This design was run with modified .lib files in place of the original ASAP7 PDK's. Gate delays, capacitances and power were changed (see the excerpt below), so these are not the results of the original ASAP7. The PDK's .lef, .gds and wire RC files are unchanged.

<file path="config.mk">
export PLATFORM = asap7
export DESIGN_NAME = reg_file_mp_flat
export DESIGN_NICKNAME = d
export VERILOG_FILES = /design/src/rtl/reg_file_mp_if.sv /design/src/rtl/reg_file_mp.sv /design/src/flat_wrapper.sv
export SDC_FILE = /design/constraint.sdc
export NUM_CORES = 1
export LEC_CHECK = 0
export CORE_MARGIN = 1
export CORE_UTILIZATION = 40
export CORNER = TC
export DETAILED_ROUTE_END_ITERATION = 8
export DONT_BUFFER_PORTS = 1
export HOLD_SLACK_MARGIN = 8.0
export PLACE_DENSITY = 0.66
export SYNTH_ARGS = -nofsm -noshare
export SYNTH_HDL_FRONTEND = slang
export SYNTH_SLANG_ARGS = --single-unit
export TC_NLDM_LIB_FILES = /design/modified/asap7sc7p5t_AO_RVT_TT_nldm_211120.lib /design/modified/asap7sc7p5t_INVBUF_RVT_TT_nldm_220122.lib /design/modified/asap7sc7p5t_OA_RVT_TT_nldm_211120.lib /design/modified/asap7sc7p5t_SIMPLE_RVT_TT_nldm_211120.lib /design/modified/asap7sc7p5t_SEQ_RVT_TT_nldm_220123.lib
</file>
<file path="constraint.sdc">
# times in ps, capacitances in fF
create_clock -name clk -period 560 [get_ports clk]
set_input_delay 28 -clock clk [delete_from_list [all_inputs] [get_ports clk]]
set_output_delay 28 -clock clk [all_outputs]
set_load 1 [all_outputs]
</file>
<file path="src/rtl/reg_file_mp_if.sv">
// Bus bundle for reg_file_mp: two write ports, two registered read ports,
// the clear request and the busy flag.
interface reg_file_mp_if #(
  parameter int WIDTH = 8,
  parameter int AW    = 3
);
  logic             we1;
  logic [AW-1:0]    wa1;
  logic [WIDTH-1:0] wd1;
  logic             we2;
  logic [AW-1:0]    wa2;
  logic [WIDTH-1:0] wd2;
  logic             re1;
  logic [AW-1:0]    ra1;
  logic [WIDTH-1:0] rd1;
  logic             rv1;
  logic             re2;
  logic [AW-1:0]    ra2;
  logic [WIDTH-1:0] rd2;
  logic             rv2;
  logic             clr;
  logic             busy;

  modport master (
    output we1, wa1, wd1, we2, wa2, wd2, re1, ra1, re2, ra2, clr,
    input  rd1, rv1, rd2, rv2, busy
  );

  modport slave (
    input  we1, wa1, wd1, we2, wa2, wd2, re1, ra1, re2, ra2, clr,
    output rd1, rv1, rd2, rv2, busy
  );
endinterface

</file>
<file path="src/rtl/reg_file_mp.sv">
// Two-write / two-read register file with port-1 write priority, optional
// write-to-read forwarding and a zeroing sweep after reset or clear.
//
// state | meaning
// INIT  | sweep writes 0 to one entry per edge; all accesses ignored
// IDLE  | normal reads/writes; clr restarts the sweep
module reg_file_mp #(
  parameter int WIDTH  = 8,
  parameter int DEPTH  = 8,
  parameter bit BYPASS = 1'b1
) (
  input  logic          clk,
  input  logic          rst_n,
  reg_file_mp_if.slave  rf_if
);
  localparam int AW = $clog2(DEPTH);

  typedef enum logic {INIT = 1'b0, IDLE = 1'b1} state_t;

  state_t           state_q;
  logic [AW-1:0]    cnt_q;
  logic [WIDTH-1:0] rd1_q, rd2_q;
  logic             rv1_q, rv2_q;
  logic [WIDTH-1:0] mem_q [DEPTH];

  logic             w1_ok, w2_ok;
  logic             ra1_ok, ra2_ok;
  logic [WIDTH-1:0] rd1_d, rd2_d;

  function automatic logic in_range(input logic [AW-1:0] a);
    return 32'(a) < 32'(DEPTH);
  endfunction

  always_comb begin
    w1_ok  = rf_if.we1 && in_range(rf_if.wa1);
    // port 1 wins a same-address collision, so port 2 is simply suppressed
    w2_ok  = rf_if.we2 && in_range(rf_if.wa2) && !(w1_ok && rf_if.wa2 == rf_if.wa1);
    ra1_ok = in_range(rf_if.ra1);
    ra2_ok = in_range(rf_if.ra2);

    rd1_d = '0;
    if (ra1_ok) begin
      if (BYPASS && w1_ok && rf_if.wa1 == rf_if.ra1)      rd1_d = rf_if.wd1;
      else if (BYPASS && w2_ok && rf_if.wa2 == rf_if.ra1) rd1_d = rf_if.wd2;
      else                                                 rd1_d = mem_q[rf_if.ra1];
    end

    rd2_d = '0;
    if (ra2_ok) begin
      if (BYPASS && w1_ok && rf_if.wa1 == rf_if.ra2)      rd2_d = rf_if.wd1;
      else if (BYPASS && w2_ok && rf_if.wa2 == rf_if.ra2) rd2_d = rf_if.wd2;
      else                                                 rd2_d = mem_q[rf_if.ra2];
    end
  end

  always_ff @(posedge clk or negedge rst_n) begin
    if (!rst_n) begin
      state_q <= INIT;
      cnt_q   <= '0;
      rd1_q   <= '0;
      rd2_q   <= '0;
      rv1_q   <= 1'b0;
      rv2_q   <= 1'b0;
    end else begin
      case (state_q)
        INIT: begin
          rv1_q <= 1'b0;
          rv2_q <= 1'b0;
          if (cnt_q == AW'(DEPTH - 1)) begin
            state_q <= IDLE;
            cnt_q   <= '0;
          end else begin
            cnt_q <= cnt_q + 1'b1;
          end
        end
        IDLE: begin
          if (rf_if.clr) begin
            state_q <= INIT;
            cnt_q   <= '0;
            rv1_q   <= 1'b0;
            rv2_q   <= 1'b0;
            rd1_q   <= '0;
            rd2_q   <= '0;
          end else begin
            rv1_q <= rf_if.re1;
            rv2_q <= rf_if.re2;
            if (rf_if.re1) rd1_q <= rd1_d;
            if (rf_if.re2) rd2_q <= rd2_d;
          end
        end
        default: state_q <= INIT;
      endcase
    end
  end

  // Storage carries no reset; the sweep is what zeroes it.
  always_ff @(posedge clk) begin
    if (state_q == INIT) begin
      mem_q[cnt_q] <= '0;
    end else if (!rf_if.clr) begin
      if (w1_ok) mem_q[rf_if.wa1] <= rf_if.wd1;
      if (w2_ok) mem_q[rf_if.wa2] <= rf_if.wd2;
    end
  end

  assign rf_if.rd1  = rd1_q;
  assign rf_if.rd2  = rd2_q;
  assign rf_if.rv1  = rv1_q;
  assign rf_if.rv2  = rv2_q;
  assign rf_if.busy = (state_q == INIT);
endmodule
</file>
<file path="src/flat_wrapper.sv">
// flat-port wrapper written by rule: the top's interface ports become plain ports
module reg_file_mp_flat 
#(
  parameter int WIDTH  = 8,
  parameter int DEPTH  = 8,
  parameter bit BYPASS = 1'b1
)
  (clk, rst_n, rf_if_we1, rf_if_wa1, rf_if_wd1, rf_if_we2, rf_if_wa2, rf_if_wd2, rf_if_re1, rf_if_ra1, rf_if_re2, rf_if_ra2, rf_if_clr, rf_if_rd1, rf_if_rv1, rf_if_rd2, rf_if_rv2, rf_if_busy);
  reg_file_mp_if #(.WIDTH(WIDTH)) rf_if_i ();
  input  logic clk;
  input  logic rst_n;
  input wire logic [$bits(rf_if_i.we1)-1:0] rf_if_we1;
  input wire logic [$bits(rf_if_i.wa1)-1:0] rf_if_wa1;
  input wire logic [$bits(rf_if_i.wd1)-1:0] rf_if_wd1;
  input wire logic [$bits(rf_if_i.we2)-1:0] rf_if_we2;
  input wire logic [$bits(rf_if_i.wa2)-1:0] rf_if_wa2;
  input wire logic [$bits(rf_if_i.wd2)-1:0] rf_if_wd2;
  input wire logic [$bits(rf_if_i.re1)-1:0] rf_if_re1;
  input wire logic [$bits(rf_if_i.ra1)-1:0] rf_if_ra1;
  input wire logic [$bits(rf_if_i.re2)-1:0] rf_if_re2;
  input wire logic [$bits(rf_if_i.ra2)-1:0] rf_if_ra2;
  input wire logic [$bits(rf_if_i.clr)-1:0] rf_if_clr;
  output wire logic [$bits(rf_if_i.rd1)-1:0] rf_if_rd1;
  output wire logic [$bits(rf_if_i.rv1)-1:0] rf_if_rv1;
  output wire logic [$bits(rf_if_i.rd2)-1:0] rf_if_rd2;
  output wire logic [$bits(rf_if_i.rv2)-1:0] rf_if_rv2;
  output wire logic [$bits(rf_if_i.busy)-1:0] rf_if_busy;
  assign rf_if_i.we1 = rf_if_we1;
  assign rf_if_i.wa1 = rf_if_wa1;
  assign rf_if_i.wd1 = rf_if_wd1;
  assign rf_if_i.we2 = rf_if_we2;
  assign rf_if_i.wa2 = rf_if_wa2;
  assign rf_if_i.wd2 = rf_if_wd2;
  assign rf_if_i.re1 = rf_if_re1;
  assign rf_if_i.ra1 = rf_if_ra1;
  assign rf_if_i.re2 = rf_if_re2;
  assign rf_if_i.ra2 = rf_if_ra2;
  assign rf_if_i.clr = rf_if_clr;
  assign rf_if_rd1 = rf_if_i.rd1;
  assign rf_if_rv1 = rf_if_i.rv1;
  assign rf_if_rd2 = rf_if_i.rd2;
  assign rf_if_rv2 = rf_if_i.rv2;
  assign rf_if_busy = rf_if_i.busy;
  reg_file_mp #(.WIDTH(WIDTH), .DEPTH(DEPTH), .BYPASS(BYPASS)) u_core (.clk(clk), .rst_n(rst_n), .rf_if(rf_if_i));
endmodule
</file>
<file path="asap7_excerpts/config.mk">
# Excerpt of asap7/config.mk
# A value set with ?= is a default, which the design's own settings replace.
export DONT_USE_CELLS          = *x1p*_ASAP7* *xp*_ASAP7*
export DONT_USE_CELLS          += SDF* ICG*
export PLACE_DENSITY ?= 0.60
export MIN_ROUTING_LAYER       ?= M2
export MIN_CLK_ROUTING_LAYER   ?= M4
export MAX_ROUTING_LAYER       ?= M7
</file>
<file path="asap7_excerpts/tech.lef">
# Excerpt of asap7/lef/asap7_tech_1x_201209.lef
LAYER M2
  TYPE ROUTING ;
  DIRECTION HORIZONTAL ;
  WIDTH 0.018 ;
  PITCH 0.045 0.036 ;
END M2
LAYER M3
  TYPE ROUTING ;
  DIRECTION VERTICAL ;
  PITCH 0.036 ;
  WIDTH 0.018 ;
END M3
LAYER M4
  TYPE ROUTING ;
  DIRECTION HORIZONTAL ;
  PITCH 0.048 ;
  WIDTH 0.024 ;
END M4
LAYER M5
  TYPE ROUTING ;
  DIRECTION VERTICAL ;
  PITCH 0.048 ;
  WIDTH 0.024 ;
END M5
LAYER M6
  TYPE ROUTING ;
  DIRECTION HORIZONTAL ;
  PITCH 0.064 ;
  WIDTH 0.032 ;
END M6
LAYER M7
  TYPE ROUTING ;
  DIRECTION VERTICAL ;
  PITCH 0.064 ;
  WIDTH 0.032 ;
  TYPE ROUTING ;
  DIRECTION VERTICAL ;
END M7
# Excerpt of asap7/lef/asap7sc7p5t_28_R_1x_220121a.lef
SITE asap7sc7p5t
  CLASS CORE ;
  SIZE 0.054 BY 0.270 ;
END asap7sc7p5t
</file>
<file path="asap7_excerpts/setRC.tcl">
# Excerpt of asap7/setRC.tcl
# Resistance in kohm and capacitance in fF, per um of wire. Final timing uses extracted values instead.
set_layer_rc -layer M2 -resistance 4.62311E-02 -capacitance 1.84542E-01
set_layer_rc -layer M3 -resistance 3.63251E-02 -capacitance 1.53955E-01
set_layer_rc -layer M4 -resistance 2.03083E-02 -capacitance 1.89434E-01
set_layer_rc -layer M5 -resistance 1.93005E-02 -capacitance 1.71593E-01
set_layer_rc -layer M6 -resistance 1.18619E-02 -capacitance 1.76146E-01
set_layer_rc -layer M7 -resistance 1.25311E-02 -capacitance 1.47030E-01
set_wire_rc -signal -resistance 3.23151E-02 -capacitance 1.73323E-01
set_wire_rc -clock -resistance 5.13971E-02 -capacitance 1.44549E-01
</file>
<file path="asap7_excerpts/modified/cells.lib">
/* modified .lib: these are not the original PDK's values */
/* Excerpt of the modified library that the flow read. It holds, for a selection of cell families,
   the type with the most instances after synthesis (run 1). It also covers part of the worst setup
   path after synthesis (run 1). Delay tables are given for some arcs of that path, cut to the rows
   and columns near its slews and loads. Of an arc's conditions, only those that set its delay on
   the path are kept. Further tables are examples, with their first few index points only. All files
   have the units and conditions of the first. Everything else is left out. */
/* /design/modified/asap7sc7p5t_AO_RVT_TT_nldm_211120.lib (modified) */
library (asap7sc7p5t_AO_RVT_TT_nldm_211120) {
  delay_model : table_lookup;
  capacitive_load_unit (1,ff);
  leakage_power_unit : "1pW";
  time_unit : "1ps";
  voltage_unit : "1V";
  nom_voltage : 0.7;
  lu_table_template (delay_template_7x7_x1) {
    variable_1 : input_net_transition;
    variable_2 : total_output_net_capacitance;
  }
  power_lut_template (power_template_7x7_x1) {
    variable_1 : input_transition_time;
    variable_2 : total_output_net_capacitance;
  }
  cell (AO21x1_ASAP7_75t_R) {
    area : 0.08748;
    leakage_power () {
      value : 98.2797;
    }
    pin (Y) {
      direction : output;
      function : "(A1 * A2) + (B)";
      internal_power () {
        related_pin : "B";
        when : "(!A1 * !A2)";
        rise_power (power_template_7x7_x1) {
          index_1 ("5, 10");
          index_2 ("0.72, 1.44, 2.88");
          values ( \
            "0.107136, 0.111434, 0.114952", \
            "0.102727, 0.106781, 0.110429" \
          );
        }
      }
    }
    pin (A1) {
      direction : input;
      capacitance : 0.800676;
    }
    pin (A2) {
      direction : input;
      capacitance : 0.820829;
    }
    pin (B) {
      direction : input;
      capacitance : 0.821861;
    }
  }
  cell (AO221x2_ASAP7_75t_R) {
    area : 0.16038;
    pin (Y) {
      direction : output;
      function : "(A1 * A2) + (B1 * B2) + (C)";
      timing () {
        related_pin : "B1";
        timing_sense : positive_unate;
        timing_type : combinational;
        when : "(A1 * !A2 * B2 * !C)";
        cell_rise (delay_template_7x7_x1) {
          index_1 ("40, 80");
          index_2 ("1.44, 2.88, 5.76");
          values ( \
            "43.3093, 48.0025, 55.9765", \
            "53.9568, 58.8311, 66.8115" \
          );
        }
      }
    }
    pin (A1) {
      direction : input;
      capacitance : 0.678744;
    }
    pin (A2) {
      direction : input;
      capacitance : 0.629473;
    }
    pin (B1) {
      direction : input;
      capacitance : 0.745285;
    }
    pin (B2) {
      direction : input;
      capacitance : 0.697991;
    }
    pin (C) {
      direction : input;
      capacitance : 0.693048;
    }
  }
}
/* /design/modified/asap7sc7p5t_INVBUF_RVT_TT_nldm_220122.lib (modified) */
library (asap7sc7p5t_INVBUF_RVT_TT_nldm_211120) {
  lu_table_template (delay_template_7x7_x1) {
    variable_1 : input_net_transition;
    variable_2 : total_output_net_capacitance;
  }
  cell (BUFx2_ASAP7_75t_R) {
    area : 0.0729;
    leakage_power () {
      value : 145.976;
    }
    pin (Y) {
      direction : output;
      function : "A";
    }
    pin (A) {
      direction : input;
      capacitance : 0.78539;
    }
  }
  cell (BUFx6f_ASAP7_75t_R) {
    area : 0.1458;
    pin (Y) {
      direction : output;
      function : "A";
      timing () {
        related_pin : "A";
        timing_sense : positive_unate;
        timing_type : combinational;
        cell_fall (delay_template_7x7_x1) {
          index_1 ("10, 20");
          index_2 ("5.76, 11.52");
          values ( \
            "31.4992, 37.4517", \
            "37.0967, 43.0498" \
          );
        }
      }
    }
    pin (A) {
      direction : input;
      capacitance : 1.76822;
    }
  }
  cell (INVx1_ASAP7_75t_R) {
    area : 0.04374;
    leakage_power () {
      value : 26.091;
    }
    pin (Y) {
      direction : output;
      function : "!A";
      timing () {
        related_pin : "A";
        timing_sense : negative_unate;
        timing_type : combinational;
        cell_rise (delay_template_7x7_x1) {
          index_1 ("5, 10, 20");
          index_2 ("0.72, 1.44, 2.88");
          values ( \
            "9.67001, 13.7777, 21.8057", \
            "12.1791, 16.2623, 24.2381", \
            "16.2305, 21.376, 29.6304" \
          );
        }
      }
    }
    pin (A) {
      direction : input;
      capacitance : 0.644725;
    }
  }
}
/* /design/modified/asap7sc7p5t_OA_RVT_TT_nldm_211120.lib (modified) */
library (asap7sc7p5t_OA_RVT_TT_nldm_211120) {
  lu_table_template (delay_template_7x7_x1) {
    variable_1 : input_net_transition;
    variable_2 : total_output_net_capacitance;
  }
  power_lut_template (power_template_7x7_x1) {
    variable_1 : input_transition_time;
    variable_2 : total_output_net_capacitance;
  }
  cell (OA211x2_ASAP7_75t_R) {
    area : 0.11664;
    pin (Y) {
      direction : output;
      function : "(A1 * B * C) + (A2 * B * C)";
      timing () {
        related_pin : "A2";
        timing_sense : positive_unate;
        timing_type : combinational;
        cell_fall (delay_template_7x7_x1) {
          index_1 ("20, 40");
          index_2 ("1.44, 2.88, 5.76, 11.52");
          values ( \
            "60.1331, 66.7761, 77.4495, 95.5241", \
            "71.3227, 77.8835, 88.5614, 106.146" \
          );
        }
      }
    }
    pin (A1) {
      direction : input;
      capacitance : 0.590591;
    }
    pin (A2) {
      direction : input;
      capacitance : 0.625459;
    }
    pin (B) {
      direction : input;
      capacitance : 0.476513;
    }
    pin (C) {
      direction : input;
      capacitance : 0.489389;
    }
  }
  cell (OA21x2_ASAP7_75t_R) {
    area : 0.10206;
    leakage_power () {
      value : 177.822;
    }
    pin (Y) {
      direction : output;
      function : "(A1 * B) + (A2 * B)";
      timing () {
        related_pin : "B";
        timing_sense : positive_unate;
        timing_type : combinational;
        when : "(A1 * !A2)";
        cell_rise (delay_template_7x7_x1) {
          index_1 ("40, 80, 160");
          index_2 ("5.76, 11.52");
          values ( \
            "66.2713, 86.163", \
            "76.8062, 96.8174", \
            "91.6885, 111.852" \
          );
        }
      }
      internal_power () {
        related_pin : "B";
        when : "(!A1 * A2)";
        rise_power (power_template_7x7_x1) {
          index_1 ("5, 10");
          index_2 ("1.44, 2.88");
          values ( \
            "0.224838, 0.235703", \
            "0.220045, 0.230582" \
          );
        }
      }
    }
    pin (A1) {
      direction : input;
      capacitance : 0.671168;
    }
    pin (A2) {
      direction : input;
      capacitance : 0.707718;
    }
    pin (B) {
      direction : input;
      capacitance : 0.692911;
    }
  }
  cell (OAI21x1_ASAP7_75t_R) {
    area : 0.11664;
    pin (Y) {
      direction : output;
      function : "(!A1 * !A2) + (!B)";
      timing () {
        related_pin : "A2";
        timing_sense : negative_unate;
        timing_type : combinational;
        cell_rise (delay_template_7x7_x1) {
          index_1 ("20, 40");
          index_2 ("2.88, 5.76, 11.52");
          values ( \
            "38.3982, 57.2043, 94.5917", \
            "46.8859, 66.1833, 103.88" \
          );
        }
      }
    }
    pin (A1) {
      direction : input;
      capacitance : 1.346;
    }
    pin (A2) {
      direction : input;
      capacitance : 1.15252;
    }
    pin (B) {
      direction : input;
      capacitance : 1.51333;
    }
  }
}
/* /design/modified/asap7sc7p5t_SIMPLE_RVT_TT_nldm_211120.lib (modified) */
library (asap7sc7p5t_SIMPLE_RVT_TT_nldm_211120) {
  lu_table_template (delay_template_7x7_x1) {
    variable_1 : input_net_transition;
    variable_2 : total_output_net_capacitance;
  }
  cell (AND3x1_ASAP7_75t_R) {
    area : 0.08748;
    leakage_power () {
      value : 54.4104;
    }
    pin (Y) {
      direction : output;
      function : "(A * B * C)";
      timing () {
        related_pin : "A";
        timing_sense : positive_unate;
        timing_type : combinational;
        cell_rise (delay_template_7x7_x1) {
          index_1 ("5, 10");
          index_2 ("0.72, 1.44");
          values ( \
            "21.4651, 25.1719", \
            "22.735, 26.4881" \
          );
        }
      }
    }
    pin (A) {
      direction : input;
      capacitance : 0.754886;
    }
    pin (B) {
      direction : input;
      capacitance : 0.707859;
    }
    pin (C) {
      direction : input;
      capacitance : 0.706931;
    }
  }
  cell (NAND2x1_ASAP7_75t_R) {
    area : 0.08748;
    leakage_power () {
      value : 87.5861;
    }
    pin (Y) {
      direction : output;
      function : "(!A) + (!B)";
      timing () {
        related_pin : "A";
        timing_sense : negative_unate;
        timing_type : combinational;
        cell_rise (delay_template_7x7_x1) {
          index_1 ("5, 10, 20");
          index_2 ("0.72, 1.44, 2.88");
          values ( \
            "9.96202, 12.8076, 18.3579", \
            "11.6088, 14.5478, 20.0796", \
            "15.1207, 18.0043, 23.6046" \
          );
        }
      }
    }
    pin (A) {
      direction : input;
      capacitance : 1.30704;
    }
    pin (B) {
      direction : input;
      capacitance : 1.30724;
    }
  }
  cell (NOR2x1_ASAP7_75t_R) {
    area : 0.08748;
    leakage_power () {
      value : 52.5202;
    }
    pin (Y) {
      direction : output;
      function : "(!A * !B)";
      timing () {
        related_pin : "A";
        timing_sense : negative_unate;
        timing_type : combinational;
        cell_rise (delay_template_7x7_x1) {
          index_1 ("5, 10, 20");
          index_2 ("0.72, 1.44, 2.88");
          values ( \
            "13.0096, 16.9424, 24.69", \
            "15.1173, 19.0811, 26.869", \
            "18.4636, 22.8743, 30.704" \
          );
        }
      }
    }
    pin (A) {
      direction : input;
      capacitance : 0.981333;
    }
    pin (B) {
      direction : input;
      capacitance : 0.996836;
    }
  }
  cell (OR2x2_ASAP7_75t_R) {
    area : 0.08748;
    pin (Y) {
      direction : output;
      function : "(A) + (B)";
      timing () {
        related_pin : "A";
        timing_sense : positive_unate;
        timing_type : combinational;
        cell_fall (delay_template_7x7_x1) {
          index_1 ("40, 80, 160");
          index_2 ("1.44, 2.88, 5.76");
          values ( \
            "43.7262, 48.4588, 56.3348", \
            "53.0568, 58.0692, 66.177", \
            "65.8264, 71.2184, 79.8102" \
          );
        }
      }
    }
    pin (A) {
      direction : input;
      capacitance : 0.689135;
    }
    pin (B) {
      direction : input;
      capacitance : 0.708239;
    }
  }
  cell (OR4x1_ASAP7_75t_R) {
    area : 0.10206;
    leakage_power () {
      value : 66.6202;
    }
    pin (Y) {
      direction : output;
      function : "(A) + (B) + (C) + (D)";
    }
    pin (A) {
      direction : input;
      capacitance : 0.810798;
    }
    pin (B) {
      direction : input;
      capacitance : 0.750523;
    }
    pin (C) {
      direction : input;
      capacitance : 0.744977;
    }
    pin (D) {
      direction : input;
      capacitance : 0.771436;
    }
  }
  cell (TIEHIx1_ASAP7_75t_R) {
    area : 0.04374;
    leakage_power () {
      value : 0.824223;
    }
    pin (H) {
      direction : output;
      function : "1";
    }
  }
  cell (XNOR2x2_ASAP7_75t_R) {
    area : 0.16038;
    leakage_power () {
      value : 146.653;
    }
    pin (Y) {
      direction : output;
      function : "(A * B) + (!A * !B)";
      timing () {
        related_pin : "A";
        timing_sense : positive_unate;
        timing_type : combinational;
        when : "B";
        cell_rise (delay_template_7x7_x1) {
          index_1 ("5, 10");
          index_2 ("1.44, 2.88, 5.76");
          values ( \
            "25.9192, 30.2934, 37.8053", \
            "27.2858, 31.6594, 39.1729" \
          );
        }
      }
    }
    pin (A) {
      direction : input;
      capacitance : 1.36172;
    }
    pin (B) {
      direction : input;
      capacitance : 1.31649;
    }
  }
}
/* /design/modified/asap7sc7p5t_SEQ_RVT_TT_nldm_220123.lib (modified) */
library (asap7sc7p5t_SEQ_RVT_TT_nldm_220123) {
  lu_table_template (delay_template_7x7) {
    variable_1 : input_net_transition;
    variable_2 : total_output_net_capacitance;
  }
  power_lut_template (passive_power_template_7x1) {
    variable_1 : input_transition_time;
  }
  cell (DFFASRHQNx1_ASAP7_75t_R) {
    area : 0.37908;
    pin (QN) {
      direction : output;
      function : "IQN";
      timing () {
        related_pin : "CLK";
        timing_sense : non_unate;
        timing_type : rising_edge;
        cell_fall (delay_template_7x7) {
          index_1 ("5, 10");
          index_2 ("5.76, 11.52, 23.04");
          values ( \
            "112.097, 142.141, 196.041", \
            "114.501, 144.552, 198.446" \
          );
        }
      }
    }
    pin (CLK) {
      direction : input;
      capacitance : 0.675833;
    }
    pin (D) {
      direction : input;
      capacitance : 0.820051;
    }
    pin (RESETN) {
      direction : input;
      capacitance : 1.08009;
    }
    pin (SETN) {
      direction : input;
      capacitance : 1.576;
    }
    ff (IQN,IQNN) {
      clear : "!SETN";
      clocked_on : "CLK";
      next_state : "!D";
      preset : "!RESETN";
    }
  }
  cell (DFFHQNx1_ASAP7_75t_R) {
    area : 0.2916;
    leakage_power () {
      value : 117.166;
    }
    pin (QN) {
      direction : output;
      function : "IQN";
    }
    pin (CLK) {
      direction : input;
      capacitance : 0.693115;
      internal_power () {
        when : "(!D * !QN)";
        fall_power (passive_power_template_7x1) {
          index_1 ("5, 10, 20");
          values ( \
            "0.510715, 0.50766, 0.50241" \
          );
        }
      }
    }
    pin (D) {
      direction : input;
      capacitance : 0.81588;
    }
    ff (IQN,IQNN) {
      clocked_on : "CLK";
      next_state : "!D";
    }
  }
}
</file>
The following results are with the modified .lib, not the original.
The excerpt's cells in the synthesized netlist (run 1)
- cells by type (cell type ; number ; total area (um^2)):
    INVx1 ; 96 ; 4.199
    AO21x1 ; 80 ; 6.998
    NAND2x1 ; 76 ; 6.648
    OA21x2 ; 71 ; 7.246
    DFFHQNx1 ; 64 ; 18.662
    OAI21x1 ; 55 ; 6.415
    BUFx2 ; 43 ; 3.135
    OA211x2 ; 34 ; 3.966
    NOR2x1 ; 26 ; 2.274
    DFFASRHQNx1 ; 22 ; 8.340
    AND3x1 ; 21 ; 1.837
    XNOR2x2 ; 10 ; 1.604
    AO221x2 ; 8 ; 1.283
    OR4x1 ; 6 ; 0.612
    OR2x2 ; 2 ; 0.175
    BUFx6f ; 1 ; 0.146
    TIEHIx1 ; 1 ; 0.044
    types not in the excerpt (14) ; 115 ; 14.084
    total ; 731 ; 87.670

Slew, load and delay along the worst setup path after synthesis (run 1)
OpenSTA, ideal clock, no wires.
- path type: reg2reg
- clock arrival at the launching flip-flop: 0.0 ps
- arc by arc (cell type ; pins ; edge in and out ; input slew (ps) ; load capacitance (fF) ; arc delay (ps)):
    DFFASRHQNx1 ; CLK -> QN ; rise -> fall ; 0.0 ; 7.20 ; 117.2
    OR2x2 ; A -> Y ; fall -> fall ; 90.8 ; 1.77 ; 55.9
    BUFx6f ; A -> Y ; fall -> fall ; 19.7 ; 7.54 ; 38.8
    OA211x2 ; A2 -> Y ; fall -> fall ; 21.1 ; 3.01 ; 67.9
    OAI21x1 ; A2 -> Y ; fall -> rise ; 37.7 ; 8.67 ; 84.2
    OA21x2 ; B -> Y ; rise -> rise ; 138.5 ; 5.96 ; 88.4
    AO221x2 ; B1 -> Y ; rise -> rise ; 55.9 ; 0.82 ; 45.5
- arrival time: 497.8 ps
- required time: 531.1 ps
- slack: 33.3 ps

The following results are with the modified .lib, not the original.
==> flow_summary.toml, run 1 <==
[run_status]
status = "finished clean"

[die]
initial_core_util = 0.408
core_area_sq_um = 215
dieArea_sq_um = 282
die_w_microns = 16.8
io_pins = 54
rows = 54
fp.dieH_microns = 16.8

[route]
drtPass1Iterations = 5
drc = 0
routed_wl_mm = 2.63
drt-m2-wl_microns = 882
wl_m4_microns = 398
drt-initial-drc-count = 297
viasPerCell = 8.28
drtAntennaViolNets = 0
via_count = 7759
wl_per_cell_microns = 2.81
dr_wl_m3_mm = 1.29

[flow_run]
maxCapViolCount = 0

[global_route]
gr-usage-m3 = 0.226
track_usage = 0.111
grt_pass1_vias = 6611
grt_use_m2 = 0.262
grt.overflow.total = 0
grt_max_degree = 67
grt_pass1_wl_mm = 3.85
grtUsagem4 = 0.0306
grt-busiest-layer = "M2"

[sta]
finalSetupTns_ps = 0
relSlewSlack = 0.302
clock_skew_ps = 11.6
finalHoldViolations = 0
timing.final.ws_setup_ps = 28.7
finalMaxSlewViolations = 0
fmax_mhz = 1880
fin_crit_sh = 0.949
worstMarginPinSlew_ps = 223
period_minus_slack_ps = 531
rsz0062_at_grt = "false"
finalSetupViolations = 0

[synthesis]
seq_area_frac_synth = 0.308
syn-instance-count = 731
avgSynthCellArea_sq_um = 0.120
synth-adder-area-share = 0
yosys_register_bits = 86
yosys-top-cells-area = "DFFHQNx1, DFFASRHQNx1, OA21x2"
synth_xor_area_frac = 0.0348
synth_top_cell_area_share = 0.213
synth-compound-area-share = 0.392
ys_types = 31
synth_area_sq_um = 87.7
synth_simple_gate_area_frac = 0.173
synth_top_area_cell = "DFFHQNx1"
yosys_warnings = 1
synth_comb_area_leader = "compound AO/OA/AOI/OAI gates"

[clock_network]
cts_buffers = 9
clk_pin_slew_ps = 54
cts_buffer_depth = 2
h-tree-depth = 3
cts_root_buf = "BUFx4"
clk_latency_ps = 125
cts_setup_buffers = 0
tritoncts = "done"
cts_sinks = 86

[setup_path]
cp-start-kind = "register"
r2r_setup_slack_ps = 29
crit_fanout = 9
endpoint_kind = "register"
cp_data_required_time_ps = 684
crit_arrival_ps = 655
crit_type = "register to register"

[place]
dp_hpwl_mm = 1.73
port-buffer-count = 0
place_congestion = 0.592
place_ws_ps = 16.1

[pwr]
cellPowerDensity_nw_per_um2 = 7880
power.leakage_uw = 0.0698
ir_worst_vdd_mv = 2.01

[final_layout]
nets = 859
area_growth_pct = 11.7
num-fill-cells = 1125
antenna_cells = 0
drive_gt1_frac = 0.327

[worst_hold_path]
min_path_type = "input port to register"
final cells by class:
class | instances | area [sq um] | share of cell area
clock buffer | 11 | 1.36 | 0.0138
clock inverter | 5 | 0.306 | 0.00313
inverter | 96 | 4.20 | 0.0429
multi-input combinational | 498 | 52.7 | 0.538
sequential | 86 | 27.0 | 0.276
tap | 108 | 3.15 | 0.0322
tie | 22 | 0.962 | 0.00983
timing repair buffer | 111 | 8.25 | 0.0843
state kept, by name, indices dropped and copies added, names as in the netlist:
signal            count
u_core.cnt_q          3
u_core.mem_q         64
u_core.rf_if.rd1      8
u_core.rf_if.rd2      8
u_core.rf_if.rv1      1
u_core.rf_if.rv2      1
u_core.state_q        1
cells in the mapped netlist, drive strengths merged:
library cell	count
INV	96
AND4	10
XOR2	9
AND3	21
OA33	1
BUF	50
AOI221	2
DFFASRHQN	22
OR2	2
AOI211	2
NOR2	26
NAND3	1
OA21	71
AO21	80
NAND2	76
OR4	7
AND2	10
AO32	34
TIEHI	1
AND5	8
OA211	34
OR3	6
OAI21	55
XNOR2	10
AO221	32
AOI21	1
DFFHQN	64
critical path, cell delays in order (launching register included):
cell	delay [ps]
DFFASRHQNx1	130
INVx1	66
OA33x2	109
AOI211x1	76
NOR2x1	98
AO21x1	45
kinds of logic after synthesis:
logic type,Yosys count
compound gates,312
simple gates,167
buf+inv,146
flops,86
xor+xnor,19
other cells,1
metrics by stage:
step / hold WS, ps / utilization / total power, uW / cell area [sq um] / std cells
global placement: -1.05 / 0.412 / 605 / 88.6 / 817
CTS: 8.40 / 0.455 / 763 / 97.8 / 937
floorplan: -1.42 / - / 584 / 88.6 / 752
global route: 9.12 / 0.456 / 790 / 97.9 / 937
finish: 13.3 / 0.456 / 772 / 97.9 / 937
detailed placement: -1.11 / 0.412 / 606 / 88.6 / 817
cell usage in the layout (no fill, tap or decap), types with 10 or more instances in the layout:
master / instances
AO32x1: 34
AND2x2: 10
XNOR2x2: 10
OA211x2: 34
AO221x1: 24
NAND2x1: 76
OAI21x1: 55
AND4x1: 10
DFFASRHQNx1: 22
TIEHIx1: 22
NOR2x1: 25
AO21x1: 80
BUFx2: 104
DFFHQNx1: 64
OA21x2: 71
INVx1: 99
AND3x1: 21
path summary, 6_finish.rpt:
kind	cells after the start	start	to
setup reg to reg	5	u_core.state_q$_DFF_PN0_	u_core.mem_q[7][4]$_DFFE_PP_
min in group asynchronous	4	rst_n	u_core.cnt_q[0]$_DFFE_PN0P_
max in group asynchronous	4	rst_n	u_core.rf_if.rd1[1]$_DFFE_PN0P_
setup / recovery	5	u_core.state_q$_DFF_PN0_	u_core.mem_q[7][4]$_DFFE_PP_
hold reg to reg	2	u_core.mem_q[5][5]$_DFFE_PP_	u_core.mem_q[5][5]$_DFFE_PP_
hold / removal	4	rf_if_ra2[2]	u_core.rf_if.rd2[6]$_DFFE_PN0P_
per-layer routing:
metal  share of wire  vias up
M1                 -     2786
M7                 0        -
M4              0.15       70
M3              0.49      766
M2              0.34     4132
M6            0.0023        0
M5             0.022        5
where the power goes:
part | internal, uW | switching (uW) | leakage, uW
combinational | 160 | 196 | 0.0590
sequential | 231 | 54.7 | 0.00885
clock | 43.3 | 86.5 | 0.00199
total | 435 | 337 | 0.0698
repair_timing:
| action | 4_1_cts | 5_1_grt |
|---|---|---|
| gates resized for setup | 0 | 1 |
| hold endpoints to repair | 107 | 0 |
| endpoints found under the setup margin | 0 | 18 |
| hold buffers | 104 | 0 |
(Power assumes the default switching activity.)
==> run 2: changes to the inputs <==
--- a/config.mk
+++ b/config.mk
@@ -11,7 +11,6 @@
 export DETAILED_ROUTE_END_ITERATION = 8
 export DONT_BUFFER_PORTS = 1
 export HOLD_SLACK_MARGIN = 8.0
-export PLACE_DENSITY = 0.66
 export SYNTH_ARGS = -nofsm -noshare
 export SYNTH_HDL_FRONTEND = slang
 export SYNTH_SLANG_ARGS = --single-unit
The following results are with the modified .lib, not the original.
==> flow_summary.toml, run 2 (synthesis results as in run 1) <==
[final_layout]
fin_cells = 944
nets = 866
multiInputGateArea_sq_um = 52.7
layout_commonest_cell = "BUFx2"
final_area_sq_um = 98.8
top_register = "u_core.mem_q"
layout_common_cells = "BUFx2, INVx1, AO21x1"
area_growth_pct = 12.7
seq_area_sq_um = 27.0
largest_reg_flops = 64
drive_gt1_frac = 0.335
antenna_cells = 0
num-fill-cells = 1146

[flow_run]
maxCapViolCount = 0

[clock_network]
cts_buffer_depth = 2
cts_buffers = 9
cts_sinks = 86
clk_pin_slew_ps = 60
clk_latency_ps = 126
h-tree-depth = 3
tritoncts = "done"
cts_root_buf = "BUFx4"

[pwr]
ir_worst_vdd_mv = 1.96
fin_total_pwr_uw = 790
internal_power_uw = 448
switchingPower_uw = 342
power.leakage_uw = 0.0711
p_seq_frac = 0.361
clkPwrFrac = 0.186
swShare = 0.433
combPwrFrac = 0.453
cellPowerDensity_nw_per_um2 = 8000

[route]
drc = 0
drtAntennaViolNets = 0
via_count = 7789
viasPerCell = 8.25
drtPass1Iterations = 4
wl_per_cell_microns = 2.83
drt-initial-drc-count = 225
routed_wl_mm = 2.67

[global_route]
grt_pass1_wl_mm = 3.86
grt-busiest-layer = "M2"
track_usage = 0.111
grt_pass1_vias = 6612
grtUsagem4 = 0.0325
grt.overflow.total = 0
gr-usage-m3 = 0.207
grt_max_degree = 67
grt_use_m2 = 0.269

[place]
port-buffer-count = 0
place_congestion = 0.617
dp_hpwl_mm = 1.76
place_inst = 817
place_area_sq_um = 88.6

[sta]
finalSetupViolations = 0
clock_skew_ps = 13.2
worstMarginPinSlew_ps = 238
rsz0062_at_grt = "false"
timing.hold.ws_ps = 7.96
fin_crit_sh = 0.952
finalHoldViolations = 0
period_minus_slack_ps = 533
finalMaxSlewViolations = 0
finalSetupTns_ps = 0
relSlewSlack = 0.257
fmax_mhz = 1880

[setup_path]
crit_type = "register to register"
endpoint_kind = "register"
crit_arrival_ps = 658
crit_fanout = 9
cp-start-kind = "register"
cp_data_required_time_ps = 685

[die]
dieArea_sq_um = 282
core_area_sq_um = 215
fp.dieH_microns = 16.8
initial_core_util = 0.408
io_pins = 54
die_w_microns = 16.8
rows = 54

[worst_hold_path]
min_path_type = "input port to async pin"

[run_status]
status = "finished clean"
==> run 2: cell count changes in the layout (fill, tap and decap cells not counted), sizes merged <==
cell	previous run	this run
BUF	122	130
INV	101	100
==> run 2: worst max-delay path: stages (launching register included) <==
cell and delay [ps]:
DFFASRHQNx1 133, INVx1 67, OA33x2 109, AOI211x1 78, NOR2x1 99, AO21x1 45
==> run 2: final cells by class <==
cell class                      count  area share
Sequential cell                    86       0.273
Tap cell                          108      0.0319
Clock buffer                       12      0.0170
Tie cell                           22     0.00974
Multi-Input combinational cell    498       0.533
Clock inverter                      4     0.00354
Timing Repair Buffer              118      0.0887
Inverter                           96      0.0425
==> run 2: through the flow <==
step                setup WS, ps   util
global route                13.3  0.460
floorplan                   33.3      -
global placement            62.6  0.412
finish                      26.8  0.460
detailed placement          49.0  0.412
CTS                         11.4  0.459
==> run 2: power by group through the flow <==
stage                     combinational [uW]  sequential (uW)  clock [uW]
after global placement                   310              292           0
after global routing                     369              288         153
after detailed placement                 314              292           0
after floorplan                          300              285           0
final                                    358              285         147
after CTS                                352              285         146
==> run 2: routing by layer <==
metal,share of wire,up-vias,wire length (microns)
M4,0.14,88,365
M6,0,4,0
M3,0.45,704,1210
M5,0.036,4,97
M7,0.0064,-,17
M2,0.37,4189,978
M1,-,2800,-
==> run 2: path summary, 6_finish.rpt <==
path	endpoint	cells after the start	slack, ps	from
worst max register to register	u_core.mem_q[7][3]$_DFFE_PP_	5	27	u_core.state_q$_DFF_PN0_
worst max-delay path	u_core.mem_q[7][3]$_DFFE_PP_	5	27	u_core.state_q$_DFF_PN0_
worst min register to register	u_core.mem_q[5][4]$_DFFE_PP_	2	99	u_core.mem_q[5][4]$_DFFE_PP_
max in group asynchronous	u_core.rf_if.rd1[3]$_DFFE_PN0P_	4	487	rst_n
worst min-delay path	u_core.cnt_q[0]$_DFFE_PN0P_	4	8	rst_n
min in group clk	u_core.mem_q[7][5]$_DFFE_PP_	4	12	rf_if_wd2[5]
==> run 2: repair_timing <==
action                                  4_1_cts  5_1_grt
setup buffers                                 0        0
endpoints found under the hold margin       107        3
resized for setup                             0        1
endpoints found under the setup margin        0        6
hold buffers                                109        2
==> run 3: changes to the inputs <==
--- a/config.mk
+++ b/config.mk
@@ -5,9 +5,11 @@
 export SDC_FILE = /design/constraint.sdc
 export NUM_CORES = 1
 export LEC_CHECK = 0
+export CORE_ASPECT_RATIO = 0.7
 export CORE_MARGIN = 1
 export CORE_UTILIZATION = 40
 export CORNER = TC
+export CTS_CLUSTER_SIZE = 30
 export DETAILED_ROUTE_END_ITERATION = 8
 export DONT_BUFFER_PORTS = 1
 export HOLD_SLACK_MARGIN = 8.0
The following results are with the modified .lib, not the original.
==> flow_summary.toml, run 3 (synthesis results as in run 1) <==
[die]
rows = 45
fp.dieH_microns = 14.4
core_area_sq_um = 215
dieArea_sq_um = 283
io_pins = 54
initial_core_util = 0.409
die_w_microns = 19.7

[final_layout]
top_register = "u_core.mem_q"
nets = 873
largest_reg_flops = 64
layout_common_cells = "BUFx2, INVx1, AO21x1"
final_area_sq_um = 99.4
fin_cells = 933
area_growth_pct = 13.3
layout_commonest_cell = "BUFx2"
antenna_cells = 0
postLayoutCoreUtil = 0.463
drive_gt1_frac = 0.344

[global_route]
grt_max_degree = 67
track_usage = 0.116
grt.overflow.total = 0
grt_pass1_vias = 6933
grt_pass1_wl_mm = 4.01

[route]
drtPass1Iterations = 4
viasPerCell = 8.45
wl_per_cell_microns = 2.92
drtAntennaViolNets = 0
via_count = 7885
drt-initial-drc-count = 242
routed_wl_mm = 2.73
drc = 0

[place]
dp_hpwl_mm = 1.82
port-buffer-count = 0
place_congestion = 0.661
place_inst = 799
place_area_sq_um = 88.1

[clock_network]
h-tree-depth = 3
cts_buffer_depth = 2
tritoncts = "done"
clk_pin_slew_ps = 58
cts_root_buf = "BUFx4"
cts_buffers = 9
cts_sinks = 86
clk_latency_ps = 127

[sta]
rsz0062_at_grt = "false"
relSlewSlack = 0.329
fin_crit_sh = 0.969
finalHoldViolations = 0
worstMarginPinSlew_ps = 215
finalMaxSlewViolations = 0
finalSetupTns_ps = 0
period_minus_slack_ps = 543
clock_skew_ps = 12.0
fmax_mhz = 1840
finalSetupViolations = 0

[run_status]
status = "finished clean"

[flow_run]
maxCapViolCount = 0

[pwr]
cellPowerDensity_nw_per_um2 = 8050
power.leakage_uw = 0.0721
ir_worst_vdd_mv = 1.77

[setup_path]
crit_arrival_ps = 650
endpoint_kind = "register"
crit_fanout = 9
cp-start-kind = "register"
crit_type = "register to register"
cp_data_required_time_ps = 668

[worst_hold_path]
min_path_type = "input port to async pin"
[run 3: stage by stage]
stage	setup slack, ps	total power (uW)	hold slack (ps)
global route	6.87	822	8.51
detailed placement	4.53	609	-0.525
CTS	1.52	792	8.08
finish	17.4	800	13.0
floorplan	33.3	584	-1.42
global placement	21.3	605	-0.484
[run 3: path summary, 6_finish.rpt]
path	depth (start not counted)	startpoint	end	slack (ps)
setup / recovery	6	u_core.state_q$_DFF_PN0_	u_core.mem_q[0][7]$_DFFE_PP_	17
hold / removal	4	rst_n	u_core.cnt_q[1]$_DFFE_PN0P_	13
setup reg to reg	6	u_core.state_q$_DFF_PN0_	u_core.mem_q[0][7]$_DFFE_PP_	17
hold reg to reg	2	u_core.mem_q[5][0]$_DFFE_PP_	u_core.mem_q[5][0]$_DFFE_PP_	99
max in group asynchronous	4	rst_n	u_core.rf_if.rd1[1]$_DFFE_PN0P_	489
min in group clk	4	rf_if_wd2[0]	u_core.mem_q[5][0]$_DFFE_PP_	13
[run 3: report_power, final]
part	total [uW]	switching, uW	internal [uW]
Combinational	361	199	162
Sequential	285	54.0	231
Clock	154	96.5	57.1
Total	800	349	450
[run 3: metal layers]
| metal | track usage | wire length (microns) | share of wire | vias up |
|---|---|---|---|---|
| M1 | - | - | - | 2814 |
| M2 | 0.294 | 1000 | 0.37 | 4204 |
| M3 | 0.206 | 1180 | 0.43 | 805 |
| M4 | 0.0449 | 494 | 0.18 | 62 |
| M5 | 0.0213 | 53 | 0.019 | 0 |
| M6 | 0 | 0 | 0 | 0 |
| M7 | 0 | 0 | 0 | - |
[run 3: cell type report]
type	count	area (sq um)
multi-input combinational	498	52.8
fill	1094	115
inverter	96	4.20
clock inverter	4	0.831
tie	22	0.962
clock buffer	12	1.68
timing repair buffer	125	9.27
sequential	86	27.0
tap	90	2.62
[run 3: what timing repair did]
action                     4_1_cts  5_1_grt
pin swaps                        0        0
hold endpoints to repair       108       11
resized for setup                1        2
setup buffers                    0        1
hold buffers                   112        5
setup endpoints to repair        8       19
[run 3: worst max-delay path, cell delays in order (launching register included)]
cell and delay [ps]:
DFFASRHQNx1 148, OR2x2 78, OA211x2 87, OAI21x1 43, OA21x2 78, AO221x2 52
BUFx2 32
